### src/rtl/imem_pkg.sv
// rtl/imem_pkg.sv - shared types and constants for the instruction-memory arbiter
package imem_pkg;

    typedef enum logic {
        BOOT = 1'b0,
        RUN  = 1'b1
    } imem_state_t;

    localparam logic [31:0] NOP            = 32'h0000_0013;
    localparam int          ADDR_W_DEFAULT = 8;

endpackage

### src/rtl/imem_arbiter_if.sv
// rtl/imem_arbiter_if.sv - single-port instruction memory bus between arbiter and M9K
interface imem_arbiter_if import imem_pkg::*; #(
    parameter int ADDR_W = ADDR_W_DEFAULT
) ();

    logic [ADDR_W-1:0] mem_addr;
    logic              mem_we;
    logic              mem_re;
    logic [31:0]       mem_wdata;
    logic [31:0]       mem_rdata;

    modport master (
        output mem_addr, mem_we, mem_re, mem_wdata,
        input  mem_rdata
    );

    modport slave (
        input  mem_addr, mem_we, mem_re, mem_wdata,
        output mem_rdata
    );

endinterface

### src/rtl/imem_arb_grant.sv
// rtl/imem_arb_grant.sv - combinational port grant: fetch priority with a bounded loader window
module imem_arb_grant #(
    parameter int LOAD_BURST = 2,
    parameter int CNT_W      = 2
) (
    input  logic             active,
    input  logic             run,
    input  logic             fetch_req,
    input  logic             load_valid,
    input  logic [CNT_W-1:0] burst_cnt,
    output logic             fetch_gnt,
    output logic             load_gnt
);

    always_comb begin
        fetch_gnt = 1'b0;
        load_gnt  = 1'b0;
        if (active) begin
            if (!run) begin
                load_gnt = load_valid;
            end else if (fetch_req && load_valid) begin
                // Loader keeps the port until it has used its whole window.
                if (burst_cnt == CNT_W'(LOAD_BURST)) begin
                    fetch_gnt = 1'b1;
                end else begin
                    load_gnt = 1'b1;
                end
            end else begin
                fetch_gnt = fetch_req;
                load_gnt  = load_valid;
            end
        end
    end

endmodule

### src/rtl/imem_arbiter.sv
// rtl/imem_arbiter.sv - boot sequencer and fetch/loader arbiter; IMEM_ARB_RANGE_CHK_EN enables address-range faults
module imem_arbiter import imem_pkg::*; #(
    parameter int ADDR_W     = ADDR_W_DEFAULT,
    parameter int LOAD_BURST = 2
) (
    input  logic          clk,
    input  logic          rst_n,
    input  logic          fetch_req,
    input  logic [31:0]   fetch_addr,
    output logic          fetch_stall,
    output logic          fetch_valid,
    output logic [31:0]   fetch_rdata,
    output logic          fetch_fault,
    input  logic          load_valid,
    input  logic [31:0]   load_addr,
    input  logic [31:0]   load_wdata,
    output logic          load_ready,
    input  logic          load_done,
    output logic          cpu_run,
    imem_arbiter_if.master mem
);

    localparam int CNT_W = $clog2(LOAD_BURST + 1);

    imem_state_t      state;
    logic [CNT_W-1:0] burst_cnt;
    logic             fetch_gnt;
    logic             load_gnt;
    logic             fetch_oor;
    logic             load_oor;
    logic             unused_addr_bits;

    assign unused_addr_bits = ^{fetch_addr[1:0], load_addr[1:0],
                                fetch_addr[31:ADDR_W+2], load_addr[31:ADDR_W+2]};

`ifdef IMEM_ARB_RANGE_CHK_EN
    logic fault_q;
    assign fetch_oor   = |fetch_addr[31:ADDR_W+2];
    assign load_oor    = |load_addr[31:ADDR_W+2];
    assign fetch_fault = fault_q;
`else
    assign fetch_oor   = 1'b0;
    assign load_oor    = 1'b0;
    assign fetch_fault = 1'b0;
`endif

    imem_arb_grant #(
        .LOAD_BURST (LOAD_BURST),
        .CNT_W      (CNT_W)
    ) u_grant (
        .active     (rst_n),
        .run        (state == RUN),
        .fetch_req  (fetch_req),
        .load_valid (load_valid),
        .burst_cnt  (burst_cnt),
        .fetch_gnt  (fetch_gnt),
        .load_gnt   (load_gnt)
    );

    always_ff @(posedge clk) begin
        if (!rst_n) begin
            state       <= BOOT;
            cpu_run     <= 1'b0;
            fetch_valid <= 1'b0;
            burst_cnt   <= '0;
`ifdef IMEM_ARB_RANGE_CHK_EN
            fault_q     <= 1'b0;
`endif
        end else begin
            fetch_valid <= fetch_gnt;
`ifdef IMEM_ARB_RANGE_CHK_EN
            fault_q     <= fetch_gnt & fetch_oor;
`endif
            if (state == BOOT) begin
                burst_cnt <= '0;
                if (load_done) begin
                    state   <= RUN;
                    cpu_run <= 1'b1;
                end
            end else if (fetch_gnt || !fetch_req) begin
                burst_cnt <= '0;
            end else if (load_gnt && burst_cnt != CNT_W'(LOAD_BURST)) begin
                burst_cnt <= burst_cnt + 1'b1;
            end
        end
    end

    // A faulted fetch still signals valid but must never expose stale RAM data.
    assign fetch_rdata   = (fetch_valid && !fetch_fault) ? mem.mem_rdata : NOP;
    assign fetch_stall   = fetch_req & ~fetch_gnt;
    assign load_ready    = load_gnt;
    assign mem.mem_re    = fetch_gnt & ~fetch_oor;
    assign mem.mem_we    = load_gnt & ~load_oor;
    assign mem.mem_addr  = fetch_gnt ? fetch_addr[ADDR_W+1:2] : load_addr[ADDR_W+1:2];
    assign mem.mem_wdata = load_wdata;

endmodule

### src/flat_wrapper.sv
// flat-port wrapper written by rule: the top's interface ports become plain ports
module imem_arbiter_flat import imem_pkg::*;
#(
    parameter int ADDR_W     = ADDR_W_DEFAULT,
    parameter int LOAD_BURST = 2
)
  (clk, rst_n, fetch_req, fetch_addr, fetch_stall, fetch_valid, fetch_rdata, fetch_fault, load_valid, load_addr, load_wdata, load_ready, load_done, cpu_run, mem_mem_addr, mem_mem_we, mem_mem_re, mem_mem_wdata, mem_mem_rdata);
  imem_arbiter_if #(.ADDR_W(ADDR_W)) mem_i ();
  input  logic clk;
  input  logic rst_n;
  input  logic fetch_req;
  input  logic [31:0] fetch_addr;
  output logic fetch_stall;
  output logic fetch_valid;
  output logic [31:0] fetch_rdata;
  output logic fetch_fault;
  input  logic load_valid;
  input  logic [31:0] load_addr;
  input  logic [31:0] load_wdata;
  output logic load_ready;
  input  logic load_done;
  output logic cpu_run;
  output wire logic [$bits(mem_i.mem_addr)-1:0] mem_mem_addr;
  output wire logic [$bits(mem_i.mem_we)-1:0] mem_mem_we;
  output wire logic [$bits(mem_i.mem_re)-1:0] mem_mem_re;
  output wire logic [$bits(mem_i.mem_wdata)-1:0] mem_mem_wdata;
  input wire logic [$bits(mem_i.mem_rdata)-1:0] mem_mem_rdata;
  assign mem_mem_addr = mem_i.mem_addr;
  assign mem_mem_we = mem_i.mem_we;
  assign mem_mem_re = mem_i.mem_re;
  assign mem_mem_wdata = mem_i.mem_wdata;
  assign mem_i.mem_rdata = mem_mem_rdata;
  imem_arbiter #(.ADDR_W(ADDR_W), .LOAD_BURST(LOAD_BURST)) u_core (.clk(clk), .rst_n(rst_n), .fetch_req(fetch_req), .fetch_addr(fetch_addr), .fetch_stall(fetch_stall), .fetch_valid(fetch_valid), .fetch_rdata(fetch_rdata), .fetch_fault(fetch_fault), .load_valid(load_valid), .load_addr(load_addr), .load_wdata(load_wdata), .load_ready(load_ready), .load_done(load_done), .cpu_run(cpu_run), .mem(mem_i));
endmodule
### config.mk
export PLATFORM = ihp-sg13g2
export DESIGN_NAME = imem_arbiter_flat
export DESIGN_NICKNAME = d
export VERILOG_FILES = /design/src/rtl/imem_pkg.sv /design/src/rtl/imem_arbiter_if.sv /design/src/rtl/imem_arb_grant.sv /design/src/rtl/imem_arbiter.sv /design/src/flat_wrapper.sv
export SDC_FILE = /design/constraint.sdc
export NUM_CORES = 1
export LEC_CHECK = 0
export BUFFER_PORTS_ARGS = -buffer_cell sg13g2_buf_2
export CAP_MARGIN = 20
export CORE_AREA = 20 20 93 96
export CTS_CLUSTER_SIZE = 4
export DETAILED_ROUTE_END_ITERATION = 6
export DIE_AREA = 0 0 113 116
export GPL_ROUTABILITY_DRIVEN = 0
export GPL_TIMING_DRIVEN = 0
export PLACE_DENSITY = 0.78
export SLEW_MARGIN = 20
export SYNTH_ARGS = -nofsm -noshare
export SYNTH_HDL_FRONTEND = slang
export SYNTH_SLANG_ARGS = --single-unit
### constraint.sdc
create_clock -name clk -period 0.8 [get_ports clk]
set_input_delay 0.04 -clock clk [delete_from_list [all_inputs] [get_ports clk]]
set_output_delay 0.04 -clock clk [all_outputs]
set_load 0.02 [all_outputs]
# After elaboration in Yosys (flattened, before gate mapping)
# Index checks and enable logic that the tools add are counted.
dict set report op_classes {
  bitwise 4
  n_eq_ne 2
  addsub 1
  reduce_logical 6
  muxes 12
}
# op n
set op_table {}
lappend op_table {{$mux W32} 1}
lappend op_table {{$mux W1} 10}
lappend op_table {{$mux W8} 1}
lappend op_table {{$not A1 Y1} 3}
lappend op_table {{$reduce_or A3 Y1} 1}
lappend op_table {{$add A2 B1 Y2 const B} 1}
lappend op_table {{$eq A2 B2 Y1 const B} 1}
lappend op_table {{$logic_and A1 B1 Y1} 2}
lappend op_table {{$ne A2 B2 Y1 const B} 1}
lappend op_table {{$reduce_and A2 Y1} 1}
lappend op_table {{$and A1 B1 Y1} 1}
lappend op_table {{$logic_not A1 Y1} 1}
lappend op_table {{$logic_or A1 B1 Y1} 1}
dict set report totals {
  word_cells 29
  register_bits 5
  inputBits 133
}

# Longest topological paths before layout
# Gate-level depths: netlist of the first run.
dict set report depth {
  ltp_word 7
  ltp_mapped 4
}

# Cells and area by module
# A second synthesis of the first run with hierarchy kept.
dict set report hier_totals {
  cells_unflattened 107
  hier_area_um2 1221.1
}
# module area_per_inst_um2 instances seq_area_each_um2 cells_per_inst
set by_module_without_submodules {}
lappend by_module_without_submodules {imem_arbiter 1154.0 1 244.9 100}
lappend by_module_without_submodules {imem_arb_grant 67.1 1 0.0 7}

# Worst setup path before layout of the first run
# No wires, ideal clock.
dict set report synth_path {
  kind {reg-to-output}
  start {register u_core.state}
  end {output mem_mem_addr[0]}
  stages_incl_launch_ff 5
  arrival_ns 0.689
  slack_ns 0.071
  path_cell_list {dfrbpq_1 nand3_1 a21oi_2 buf_8 mux2_1}
}
dict set report synth_via {
  elab_chain_cells 3
}
# element line
set synth_rtl {}
lappend synth_rtl {{start: declaration} imem_arbiter.sv:25} ;# imem_state_t state;
lappend synth_rtl {{start signal: assignment} imem_arbiter.sv:62} ;# state <= BOOT;
lappend synth_rtl {{start signal: assignment} imem_arbiter.sv:77} ;# state <= RUN;
lappend synth_rtl {{$mux W1} imem_arb_grant.sv:19} ;# if (!run) begin
lappend synth_rtl {{$mux W1} imem_arb_grant.sv:18} ;# if (active) begin
lappend synth_rtl {{named net mem_mem_re} flat_wrapper.sv:25} ;# output wire logic [$bits(mem_i.mem_re)-1:0] mem_mem_re;
lappend synth_rtl {{$mux W8} imem_arbiter.sv:94} ;# assign mem.mem_addr = fetch_gnt ? fetch_addr[ADDR_W+1:2] : load_addr[ADDR_W+1:2];
lappend synth_rtl {{end: declaration} flat_wrapper.sv:23} ;# output wire logic [$bits(mem_i.mem_addr)-1:0] mem_mem_addr;
# The timed path passes the listed nets, and every way through them passes these cells.

# Final worst setup path of the first run
dict set report layout_path {
  start {register u_core.state}
  end {output mem_mem_addr[7]}
}
dict set report layout_via {
  elab_chain_cells 3
}
# element line
set layout_rtl {}
lappend layout_rtl {{$mux W1} imem_arb_grant.sv:19}
lappend layout_rtl {{$mux W1} imem_arb_grant.sv:18}
lappend layout_rtl {{$mux W8} imem_arbiter.sv:94}
# No other way between the ends.

==> impl_metrics.env, run 1 <==
export IMPL_min_period_over_period=1.332
export IMPL_tns_ns=-2.572
export IMPL_fanout_violations=0
export IMPL_layout_setup_ws_ns=-0.2654
export IMPL_hold_buffers=0
export IMPL_crit_fanout=8
export IMPL_final_hold_viol_count=0
export IMPL_syn_cell_area_mm2=0.001138
export IMPL_core_area_mm2=0.005206
export IMPL_grt_start_max_net_pins=9
export IMPL_nNetsFinal=395
export IMPL_antenna_found_initial=0
export IMPL_area_growth_pct=147.7
export IMPL_status="complete, but fails checks"
export IMPL_clkLatencyLatePin_ns=0.16
export IMPL_grt_pass1_vias=1016
export IMPL_relSlewSlack=0.9551
export IMPL_cpMaxStageDelayCell="dfrbpq_2"
export IMPL_detail_route_wl_per_cell_um=26.51
export IMPL_holdCritStartpoint="load_valid"
export IMPL_final_common_cell="buf_2"
export IMPL_leakagePower_nw=178.3
export IMPL_cts_htree_levels=1
export IMPL_grt_pass1_wl_mm=9.129
export IMPL_cts_tree="done"
export IMPL_gr_total_overflow=0
export IMPL_period_needed_ns=1.065
export IMPL_rrSetupSlack_ns=-0.18
export IMPL_crit_top_cell="buf_8"
export IMPL_worst_pin_slew_ns=0.1127
export IMPL_vias=1055
export IMPL_die_area_mm2=0.01311
export IMPL_arrival_ns=1.03
export IMPL_crit_path_start_kind="flip-flop"
export IMPL_path_cells="nand3_1 > buf_1 > a21oi_2 > buf_8 > buf_16 > mux2_1 > buf_8"
export IMPL_die_w_um=113
export IMPL_finClkSkew_ns=0.001378
export IMPL_finalSetupViolCount=12
export IMPL_taps=0
export IMPL_wl_metal4_um=88
export IMPL_fmax_mhz=938.6
export IMPL_viasPerCell=4.042
export IMPL_rr_endpoint="u_core.fetch_valid"
export IMPL_initial_utilization=0.2185
export IMPL_criticalPathCategory="reg -> out"
export IMPL_hpwl_mm=6.242
export IMPL_drive_gt1_frac=0.6054
export IMPL_cts_sinks=5
export IMPL_clock_path_buffers=2
export IMPL_route_metal3_wl_mm=2.069
export IMPL_fp_dieH_um=116
export IMPL_drtAntennaViolNets=0
export IMPL_yosysWarnings=1
export IMPL_io_pins=212
export IMPL_row_count=19
export IMPL_cts_root_buf="buf_4"
export IMPL_r2r_cells=10
export IMPL_dr_pass1_iters=4
export IMPL_synth_seq_area_share=0.2153
export IMPL_route_detailed_drc=0
export IMPL_syn_avg_cell_area_um2=11.15
export IMPL_antennaDiodeCount=0
export IMPL_min_path_type="in -> reg"
export IMPL_slew_violations=0
export IMPL_wirelength_mm=6.920
export IMPL_ys_ff_latch=5
export IMPL_finalInstanceArea_mm2=0.002818
export IMPL_holdPathEnd="u_core.fetch_valid"
export IMPL_endpoint_kind="output pin"
export IMPL_final_cell_mix="buf_2 (129), buf_1 (46), and2_1 (29)"
export IMPL_ir_drop_v=0.004222
export IMPL_synthCells=102
export IMPL_cap_violations=0
export IMPL_max_stage_delay_ns=0.18
export IMPL_grt_use_total=0.06758
export IMPL_numCtsBuffers=3
export IMPL_place_area_mm2=0.002375
export IMPL_rr_startpoint="u_core.state"
export IMPL_violations="negative setup slack"
export IMPL_worstPathRequired_ns=0.76
export IMPL_rsz0062_at_grt="yes"
export IMPL_clkTransAtPathRegs_ns=0.03
export IMPL_hold_path_depth=2
export IMPL_wl_metal2_mm=4.762
export IMPL_p_per_area_mw_per_mm2=353.2
export IMPL_drt_iter0_drc=26
export IMPL_io_buffers=130
export IMPL_ys_types=18
-- layer usage --
metal | global-route usage | vias to the layer above | share of wire
Metal5 | 0 | - | 0
Metal4 | 0 | 0 | 0.013
Metal3 | 0.07411 | 14 | 0.30
Metal2 | 0.2118 | 444 | 0.69
Metal1 | - | 597 | -
-- power breakdown --
part	internal [mW]	switching, mW
combinational	0.238	0.194
clock	0.140	0.0686
sequential	0.351	0.00321
-- registers in the layout, indices dropped and copies added, names as in the netlist --
register	count
u_core.state	1
u_core.fetch_valid	1
u_core.cpu_run	1
u_core.burst_cnt	2
-- worst max-delay path by stage --
stage / from / endpoint / slack, ns
2_1_floorplan: u_core.state / mem_mem_addr[0] / 0.07
3_3_place_gp: u_core.state / mem_mem_addr[4] / -0.03
3_5_place_dp: u_core.state / mem_mem_addr[4] / -0.27
4_1_cts: u_core.state / mem_mem_addr[4] / -0.22
5_1_grt: u_core.state / mem_mem_addr[7] / -0.32
6_report: u_core.state / mem_mem_addr[7] / -0.27
-- synthesized netlist by cell type, drive strengths merged --
cell	number	area share
a21oi	3	0.029
and2	29	0.23
buf	38	0.26
dfrbpq	5	0.22
inv	3	0.014
mux2	8	0.13
nand2	2	0.013
nand2b	4	0.037
nand3	1	0.0080
nor2	2	0.013
nor2b	2	0.016
nor4	2	0.019
o21ai	1	0.0080
tiehi	1	0.0064
tielo	1	0.0064
-- critical path, delay by kind of cell, from the launching register on --
family	cells	cell delay [ns]
multiplexers	1	0.18
AO/OA/AOI/OAI	1	0.07
buffers and inverters	4	0.35
flip-flops	1	0.18
AND/OR/NAND/NOR	1	0.09
-- area by class of cell --
class	count	area, um^2
plain buffers	38	313.9
clock buffers	3	43.55
clock inverters	1	5.443
fillers	307	2388
inverters	3	16.33
multi-input cells	54	600.6
flip-flops and latches	5	252.2
tie cells	6	43.55
repair buffers	151	1542
-- kinds of logic (layout without fill, tap and decap cells) --
group | after synthesis | in the layout | share of synthesized area
buffers and inverters | 41 | 196 | 0.2711
AO/OA/AOI/OAI | 4 | 4 | 0.03668
flip-flops | 5 | 5 | 0.2153
other | 2 | 6 | 0.01276
multiplexers | 8 | 8 | 0.1276
AND/OR/NAND/NOR | 42 | 42 | 0.3365
-- stage by stage --
| step | power [mW] | hold WS [ns] | util | setup WS (ns) | std cells |
|---|---|---|---|---|---|
| 3_5_place_dp | 0.7265 | 0.2096 | 0.4563 | -0.2663 | 240 |
| 4_1_cts | 0.9794 | 0.03672 | 0.5155 | -0.2234 | 257 |
| 6_report | 0.9954 | 0.03739 | 0.5413 | -0.2654 | 261 |
| 3_3_place_gp | 0.7202 | 0.2083 | 0.4507 | -0.02551 | 236 |
| 5_1_grt | 1.048 | 0.03915 | 0.5413 | -0.3216 | 261 |
| 2_1_floorplan | 0.5241 | 0.1124 | - | 0.07113 | 106 |
-- repair_timing --
item	4_1_cts	5_1_grt
setup buffers	13	7
pin swaps	2	2
setup endpoints to repair	34	36
resized for setup	21	17
No activity file was read; power rests on OpenSTA's default activity.
==> run 2: changes to the inputs <==
--- a/config.mk
+++ b/config.mk
@@ -14,6 +14,7 @@
 export GPL_ROUTABILITY_DRIVEN = 0
 export GPL_TIMING_DRIVEN = 0
 export PLACE_DENSITY = 0.78
+export SETUP_SLACK_MARGIN = 0.3
 export SLEW_MARGIN = 20
 export SYNTH_ARGS = -nofsm -noshare
 export SYNTH_HDL_FRONTEND = slang
==> impl_metrics.env, run 2 (synthesis results as in run 1) <==
export IMPL_route_detailed_drc=0
export IMPL_crit_path_start_kind="flip-flop"
export IMPL_dr_pass1_iters=4
export IMPL_fin_util=0.7375
export IMPL_leakagePower_nw=151.1
export IMPL_hold_buffers=0
export IMPL_hpwl_mm=6.241
export IMPL_viasPerCell=4.263
export IMPL_holdPathEnd="u_core.state"
export IMPL_final_hold_viol_count=0
export IMPL_top_register="u_core.burst_cnt"
export IMPL_r2r_cells=11
export IMPL_largest_reg_flops=2
export IMPL_layout_setup_ws_ns=-0.3069
export IMPL_grt_use_total=0.07939
export IMPL_p_per_area_mw_per_mm2=289.2
export IMPL_violations="negative setup slack"
export IMPL_crit_top_cell="buf_1"
export IMPL_period_needed_ns=1.107
export IMPL_area_growth_pct=237.5
export IMPL_wl_metal4_um=68
export IMPL_grt_pass1_wl_mm=10.55
export IMPL_final_common_cell="buf_2"
export IMPL_clkLatencyLatePin_ns=0.16
export IMPL_final_cell_mix="buf_2 (94), buf_8 (49), buf_1 (44)"
export IMPL_grt_start_max_net_pins=9
export IMPL_drtAntennaViolNets=0
export IMPL_crit_family="buffers and inverters"
export IMPL_tns_ns=-2.346
export IMPL_hold_path_depth=3
export IMPL_antenna_found_initial=0
export IMPL_nNetsFinal=404
export IMPL_path_cells="nand3_1 > buf_1 > buf_1 > buf_2 > buf_2 > buf_2 > buf_1 > buf_1 > buf_1 > buf_1 > a21oi_2"
export IMPL_crit_buf_inv=9
export IMPL_numCtsBuffers=3
export IMPL_drive_gt1_frac=0.7296
export IMPL_worstPathRequired_ns=0.84
export IMPL_status="complete, but fails checks"
export IMPL_wl_metal2_mm=5.658
export IMPL_rsz0062_at_grt="yes"
export IMPL_min_period_over_period=1.384
export IMPL_hold_slack_ns=0.04761
export IMPL_detail_route_wl_per_cell_um=30.49
export IMPL_finClkSkew_ns=0.0003506
export IMPL_rr_startpoint="u_core.state"
export IMPL_fp_dieH_um=116
export IMPL_crit_fanout=2
export IMPL_arrival_ns=1.14
export IMPL_holdCritStartpoint="rst_n"
export IMPL_row_count=19
export IMPL_relSlewSlack=0.9531
export IMPL_endpoint_kind="flip-flop"
export IMPL_fanout_violations=0
export IMPL_initial_utilization=0.2185
export IMPL_ir_drop_v=0.003965
export IMPL_vias=1151
export IMPL_dpl_cell_count=240
export IMPL_cpMaxStageDelayCell="dfrbpq_2"
export IMPL_taps=0
export IMPL_clock_path_buffers=2
export IMPL_drt_iter0_drc=37
export IMPL_grt_pass1_vias=1115
export IMPL_die_w_um=113
export IMPL_fmax_mhz=903.4
export IMPL_io_buffers=130
export IMPL_cts_htree_levels=1
export IMPL_cts_tree="done"
export IMPL_cap_violations=0
export IMPL_rr_endpoint="u_core.fetch_valid"
export IMPL_gr_total_overflow=0
export IMPL_max_stage_delay_ns=0.18
export IMPL_routed_top_layer="Metal4"
export IMPL_slew_violations=0
export IMPL_criticalPathCategory="reg -> reg"
export IMPL_rrSetupSlack_ns=-0.31
export IMPL_core_area_mm2=0.005206
export IMPL_route_metal3_wl_mm=2.504
export IMPL_antennaDiodeCount=0
export IMPL_startpoint="u_core.state"
export IMPL_cts_root_buf="buf_4"
export IMPL_clkTransAtPathRegs_ns=0.03
export IMPL_wirelength_mm=8.231
export IMPL_die_area_mm2=0.01311
export IMPL_min_path_type="in -> reg"
export IMPL_finalSetupViolCount=22
export IMPL_instances_no_fill=270
export IMPL_io_pins=212
export IMPL_cts_sinks=5
export IMPL_worst_pin_slew_ns=0.1177
-- run 2: metrics by stage --
stage          cell area, um^2  setup WS (ns)  power (mW)
6_report                  3839        -0.3069       1.110
3_5_place_dp              2484        -0.2844      0.7396
4_1_cts                   3571        -0.2228       1.068
5_1_grt                   3839        -0.3970       1.159
2_1_floorplan             1276        0.07684      0.5396
3_3_place_gp              2455       -0.03576      0.7334
-- run 2: where the power goes --
group          switching, mW  internal, mW
Clock                 0.0721         0.140
Combinational          0.215         0.329
Sequential           0.00409         0.350
-- run 2: worst reg2reg max path, stage delays in order (launching register included) --
cell      delay [ns]
dfrbpq_2        0.18
nand3_1         0.10
buf_1           0.10
buf_1           0.06
buf_2           0.07
buf_2           0.07
buf_2           0.07
buf_1           0.06
buf_1           0.06
buf_1           0.06
buf_1           0.08
a21oi_2         0.06
-- run 2: per-layer routing --
layer / GRT usage / vias up
Metal5: 0 / -
Metal4: 0 / 0
Metal3: 0.08893 / 14
Metal2: 0.2463 / 522
Metal1: - / 615
-- run 2: worst max path at each step --
stage                                     to  slack [ns]  depth (start not counted)
after detailed placement     mem_mem_addr[3]       -0.28                          6
after global placement       mem_mem_addr[0]       -0.04                          5
after CTS                    mem_mem_addr[3]       -0.22                          6
after floorplan              mem_mem_addr[0]        0.08                          4
final                     u_core.fetch_valid       -0.31                         11
after global routing      u_core.fetch_valid       -0.40                         11
-- run 2: repair_timing --
action	CTS	global route
resized for setup	69	25
setup buffers	22	4
setup endpoints to repair	48	51
pin swaps	8	8
-- run 2: layout make-up --
cell class	instances	area [um^2]
plain buffers	38	408.2
clock inverters	1	5.443
inverters	3	16.33
flip-flops and latches	5	248.6
clock buffers	3	43.55
multi-input cells	54	655.0
repair buffers	160	2419
tie cells	6	43.55
fillers	231	1366
==> run 3: changes to the inputs <==
--- a/config.mk
+++ b/config.mk
@@ -7,15 +7,17 @@
 export LEC_CHECK = 0
 export BUFFER_PORTS_ARGS = -buffer_cell sg13g2_buf_2
 export CAP_MARGIN = 20
-export CORE_AREA = 20 20 93 96
+export CORE_AREA = 20 20 94 97
 export CTS_CLUSTER_SIZE = 4
 export DETAILED_ROUTE_END_ITERATION = 6
-export DIE_AREA = 0 0 113 116
+export DIE_AREA = 0 0 114 117
 export GPL_ROUTABILITY_DRIVEN = 0
 export GPL_TIMING_DRIVEN = 0
-export PLACE_DENSITY = 0.78
+export PLACE_DENSITY = 0.9
 export SETUP_SLACK_MARGIN = 0.3
+export SKIP_CTS_REPAIR_TIMING = 1
 export SLEW_MARGIN = 20
 export SYNTH_ARGS = -nofsm -noshare
 export SYNTH_HDL_FRONTEND = slang
+export SYNTH_HIERARCHICAL = 1
 export SYNTH_SLANG_ARGS = --single-unit
==> impl_metrics.env, run 3 <==
export IMPL_synth_largest_area_cell="and2_1"
export IMPL_die_area_mm2=0.01334
export IMPL_relSlewSlack=0.9458
export IMPL_p_int_mw=0.7622
export IMPL_synth_seq_area_share=0.2006
export IMPL_multiInputGateArea_um2=684.0
export IMPL_top_register="u_core/burst_cnt"
export IMPL_yosysMostFrequentCell="buf_1"
export IMPL_final_hold_viol_count=0
export IMPL_arrival_ns=1.01
export IMPL_core_area_mm2=0.005274
export IMPL_worst_pin_slew_ns=0.1359
export IMPL_area_growth_pct=188.4
export IMPL_seq_power_share=0.345
export IMPL_hold_path_depth=3
export IMPL_io_buffers=130
export IMPL_cpMaxStageDelayCell="dfrbpq_2"
export IMPL_antenna_found_initial=0
export IMPL_p_per_area_mw_per_mm2=291.5
export IMPL_criticalPathCategory="reg -> out"
export IMPL_clkLatencyLatePin_ns=0.16
export IMPL_clkTransAtPathRegs_ns=0.03
export IMPL_antennaDiodeCount=0
export IMPL_fanout_violations=0
export IMPL_fin_util=0.6677
export IMPL_layout_setup_ws_ns=-0.2454
export IMPL_leakagePower_nw=167.0
export IMPL_synthTopCellsByArea="and2_1 (23%), buf_1 (22%), dfrbpq_1 (20%)"
export IMPL_drive_gt1_frac=0.7104
export IMPL_wirelength_mm=7.774
export IMPL_synth_ff_type="dfrbpq_1"
export IMPL_nNetsFinal=393
export IMPL_grt_start_max_net_pins=9
export IMPL_tns_ns=-3.001
export IMPL_route_detailed_drc=0
export IMPL_clock_path_buffers=2
export IMPL_vias=1108
export IMPL_min_period_over_period=1.307
export IMPL_fillers=249
export IMPL_endpoint_kind="output pin"
export IMPL_power_switching_mw=0.2643
export IMPL_grt_pass1_wl_mm=8.978
export IMPL_grt_use_total=0.06514
export IMPL_crit_top_cell="buf_16"
export IMPL_cts_sinks=5
export IMPL_ys_types=18
export IMPL_crit_fanout=8
export IMPL_io_pins=212
export IMPL_numCtsBuffers=3
export IMPL_cts_tree="done"
export IMPL_dp_slack_ns=-0.2910
export IMPL_cts_htree_levels=1
export IMPL_synthCells=107
export IMPL_gr_total_overflow=0
export IMPL_syn_avg_cell_area_um2=11.41
export IMPL_regArea_um2=252.2
export IMPL_hpwl_mm=6.312
export IMPL_ir_drop_v=0.004601
export IMPL_finalSetupViolCount=28
export IMPL_violations="negative setup slack"
export IMPL_drtAntennaViolNets=0
export IMPL_cap_violations=0
export IMPL_synth_commonest_cells="buf_1 (37), and2_1 (31), mux2_2 (8), dfrbpq_1 (5), nand2b_1 (4)"
export IMPL_fp_dieH_um=117
export IMPL_p_comb_frac=0.452
export IMPL_finalInstanceArea_mm2=0.003522
export IMPL_drt_iter0_drc=26
export IMPL_min_path_type="in -> reg"
export IMPL_taps=0
export IMPL_final_common_cell="buf_2"
export IMPL_path_cells="nand3_1 > a21oi_2 > buf_16 > buf_16 > mux2_2 > buf_8"
export IMPL_place_area_mm2=0.002556
export IMPL_row_count=19
export IMPL_grt_pass1_vias=1113
export IMPL_fmax_mhz=956.6
export IMPL_slew_violations=0
export IMPL_rsz0062_at_grt="yes"
export IMPL_detail_route_wl_per_cell_um=30.02
export IMPL_syn_cell_area_mm2=0.001221
export IMPL_cts_root_buf="buf_4"
export IMPL_dr_pass1_iters=4
export IMPL_swShare=0.2574
export IMPL_worstPathRequired_ns=0.76
export IMPL_finClkSkew_ns=0.002009
export IMPL_status="complete, but fails checks"
export IMPL_viasPerCell=4.278
export IMPL_synth_top_area_frac=0.2303
export IMPL_ys_ff_latch=5
export IMPL_yosysWarnings=5
export IMPL_r2r_cells=8
export IMPL_clock_power_share=0.204
export IMPL_final_cell_mix="buf_2 (94), buf_8 (42), buf_1 (38)"
export IMPL_largest_reg_flops=2
export IMPL_die_w_um=114
export IMPL_period_needed_ns=1.045
export IMPL_initial_utilization=0.2315
export IMPL_max_stage_delay_ns=0.19
export IMPL_power_mw=1.027
export IMPL_crit_path_start_kind="flip-flop"
[run 3: final timing paths]
path | from | to | slack [ns]
setup reg to reg | u_core/burst_cnt[0] | u_core/burst_cnt[0] | -0.17
setup / recovery | u_core/state | mem_mem_addr[6] | -0.25
hold reg to reg | u_core/cpu_run | u_core/cpu_run | 0.31
hold / removal | rst_n | u_core/state | 0.08
[run 3: per-layer routing]
metal   wire length [um]  GRT usage
Metal4                64          0
Metal2              4908     0.1766
Metal3              2802    0.09267
Metal5                 0          0
[run 3: worst max-delay path: cells and delay by family (launching register included)]
family                 cells  cell delay, ns
buffers and inverters      3            0.27
flip-flops                 1            0.19
multiplexers               1            0.18
AO/OA/AOI/OAI              1            0.13
AND/OR/NAND/NOR            1            0.09
[run 3: cells by family after synthesis]
group | share of synthesized area
buf+inv | 0.2660
xor+xnor | 0.01189
other cells | 0.01189
simple gates | 0.3373
flops | 0.2006
compound gates | 0.04160
mux | 0.1308
[run 3: metrics by stage]
step                      instances  hold WS, ns
after floorplan                 111       0.1246
after global placement          241       0.2206
after detailed placement        245       0.2207
after CTS                       249      0.07237
after global routing            259      0.08301
final                           259      0.07523
[run 3: area by class of cell]
cell class                      count  share of cell area
Clock buffer                        3             0.01236
Multi-Input combinational cell     60              0.1942
Tie cell                            6             0.01236
Buffer                             38              0.1159
Clock inverter                      1            0.001546
Sequential cell                     5             0.07161
Timing Repair Buffer              144              0.5889
Inverter                            2            0.003091
[run 3: power groups by stage]
| stage | Sequential [mW] | Combinational, mW | Clock [mW] |
|---|---|---|---|
| final | 0.354 | 0.464 | 0.209 |
| after global routing | 0.354 | 0.488 | 0.224 |
| after CTS | 0.355 | 0.368 | 0.213 |
| after detailed placement | 0.358 | 0.366 | 0 |
| after global placement | 0.357 | 0.358 | 0 |
| after floorplan | 0.359 | 0.172 | 0 |
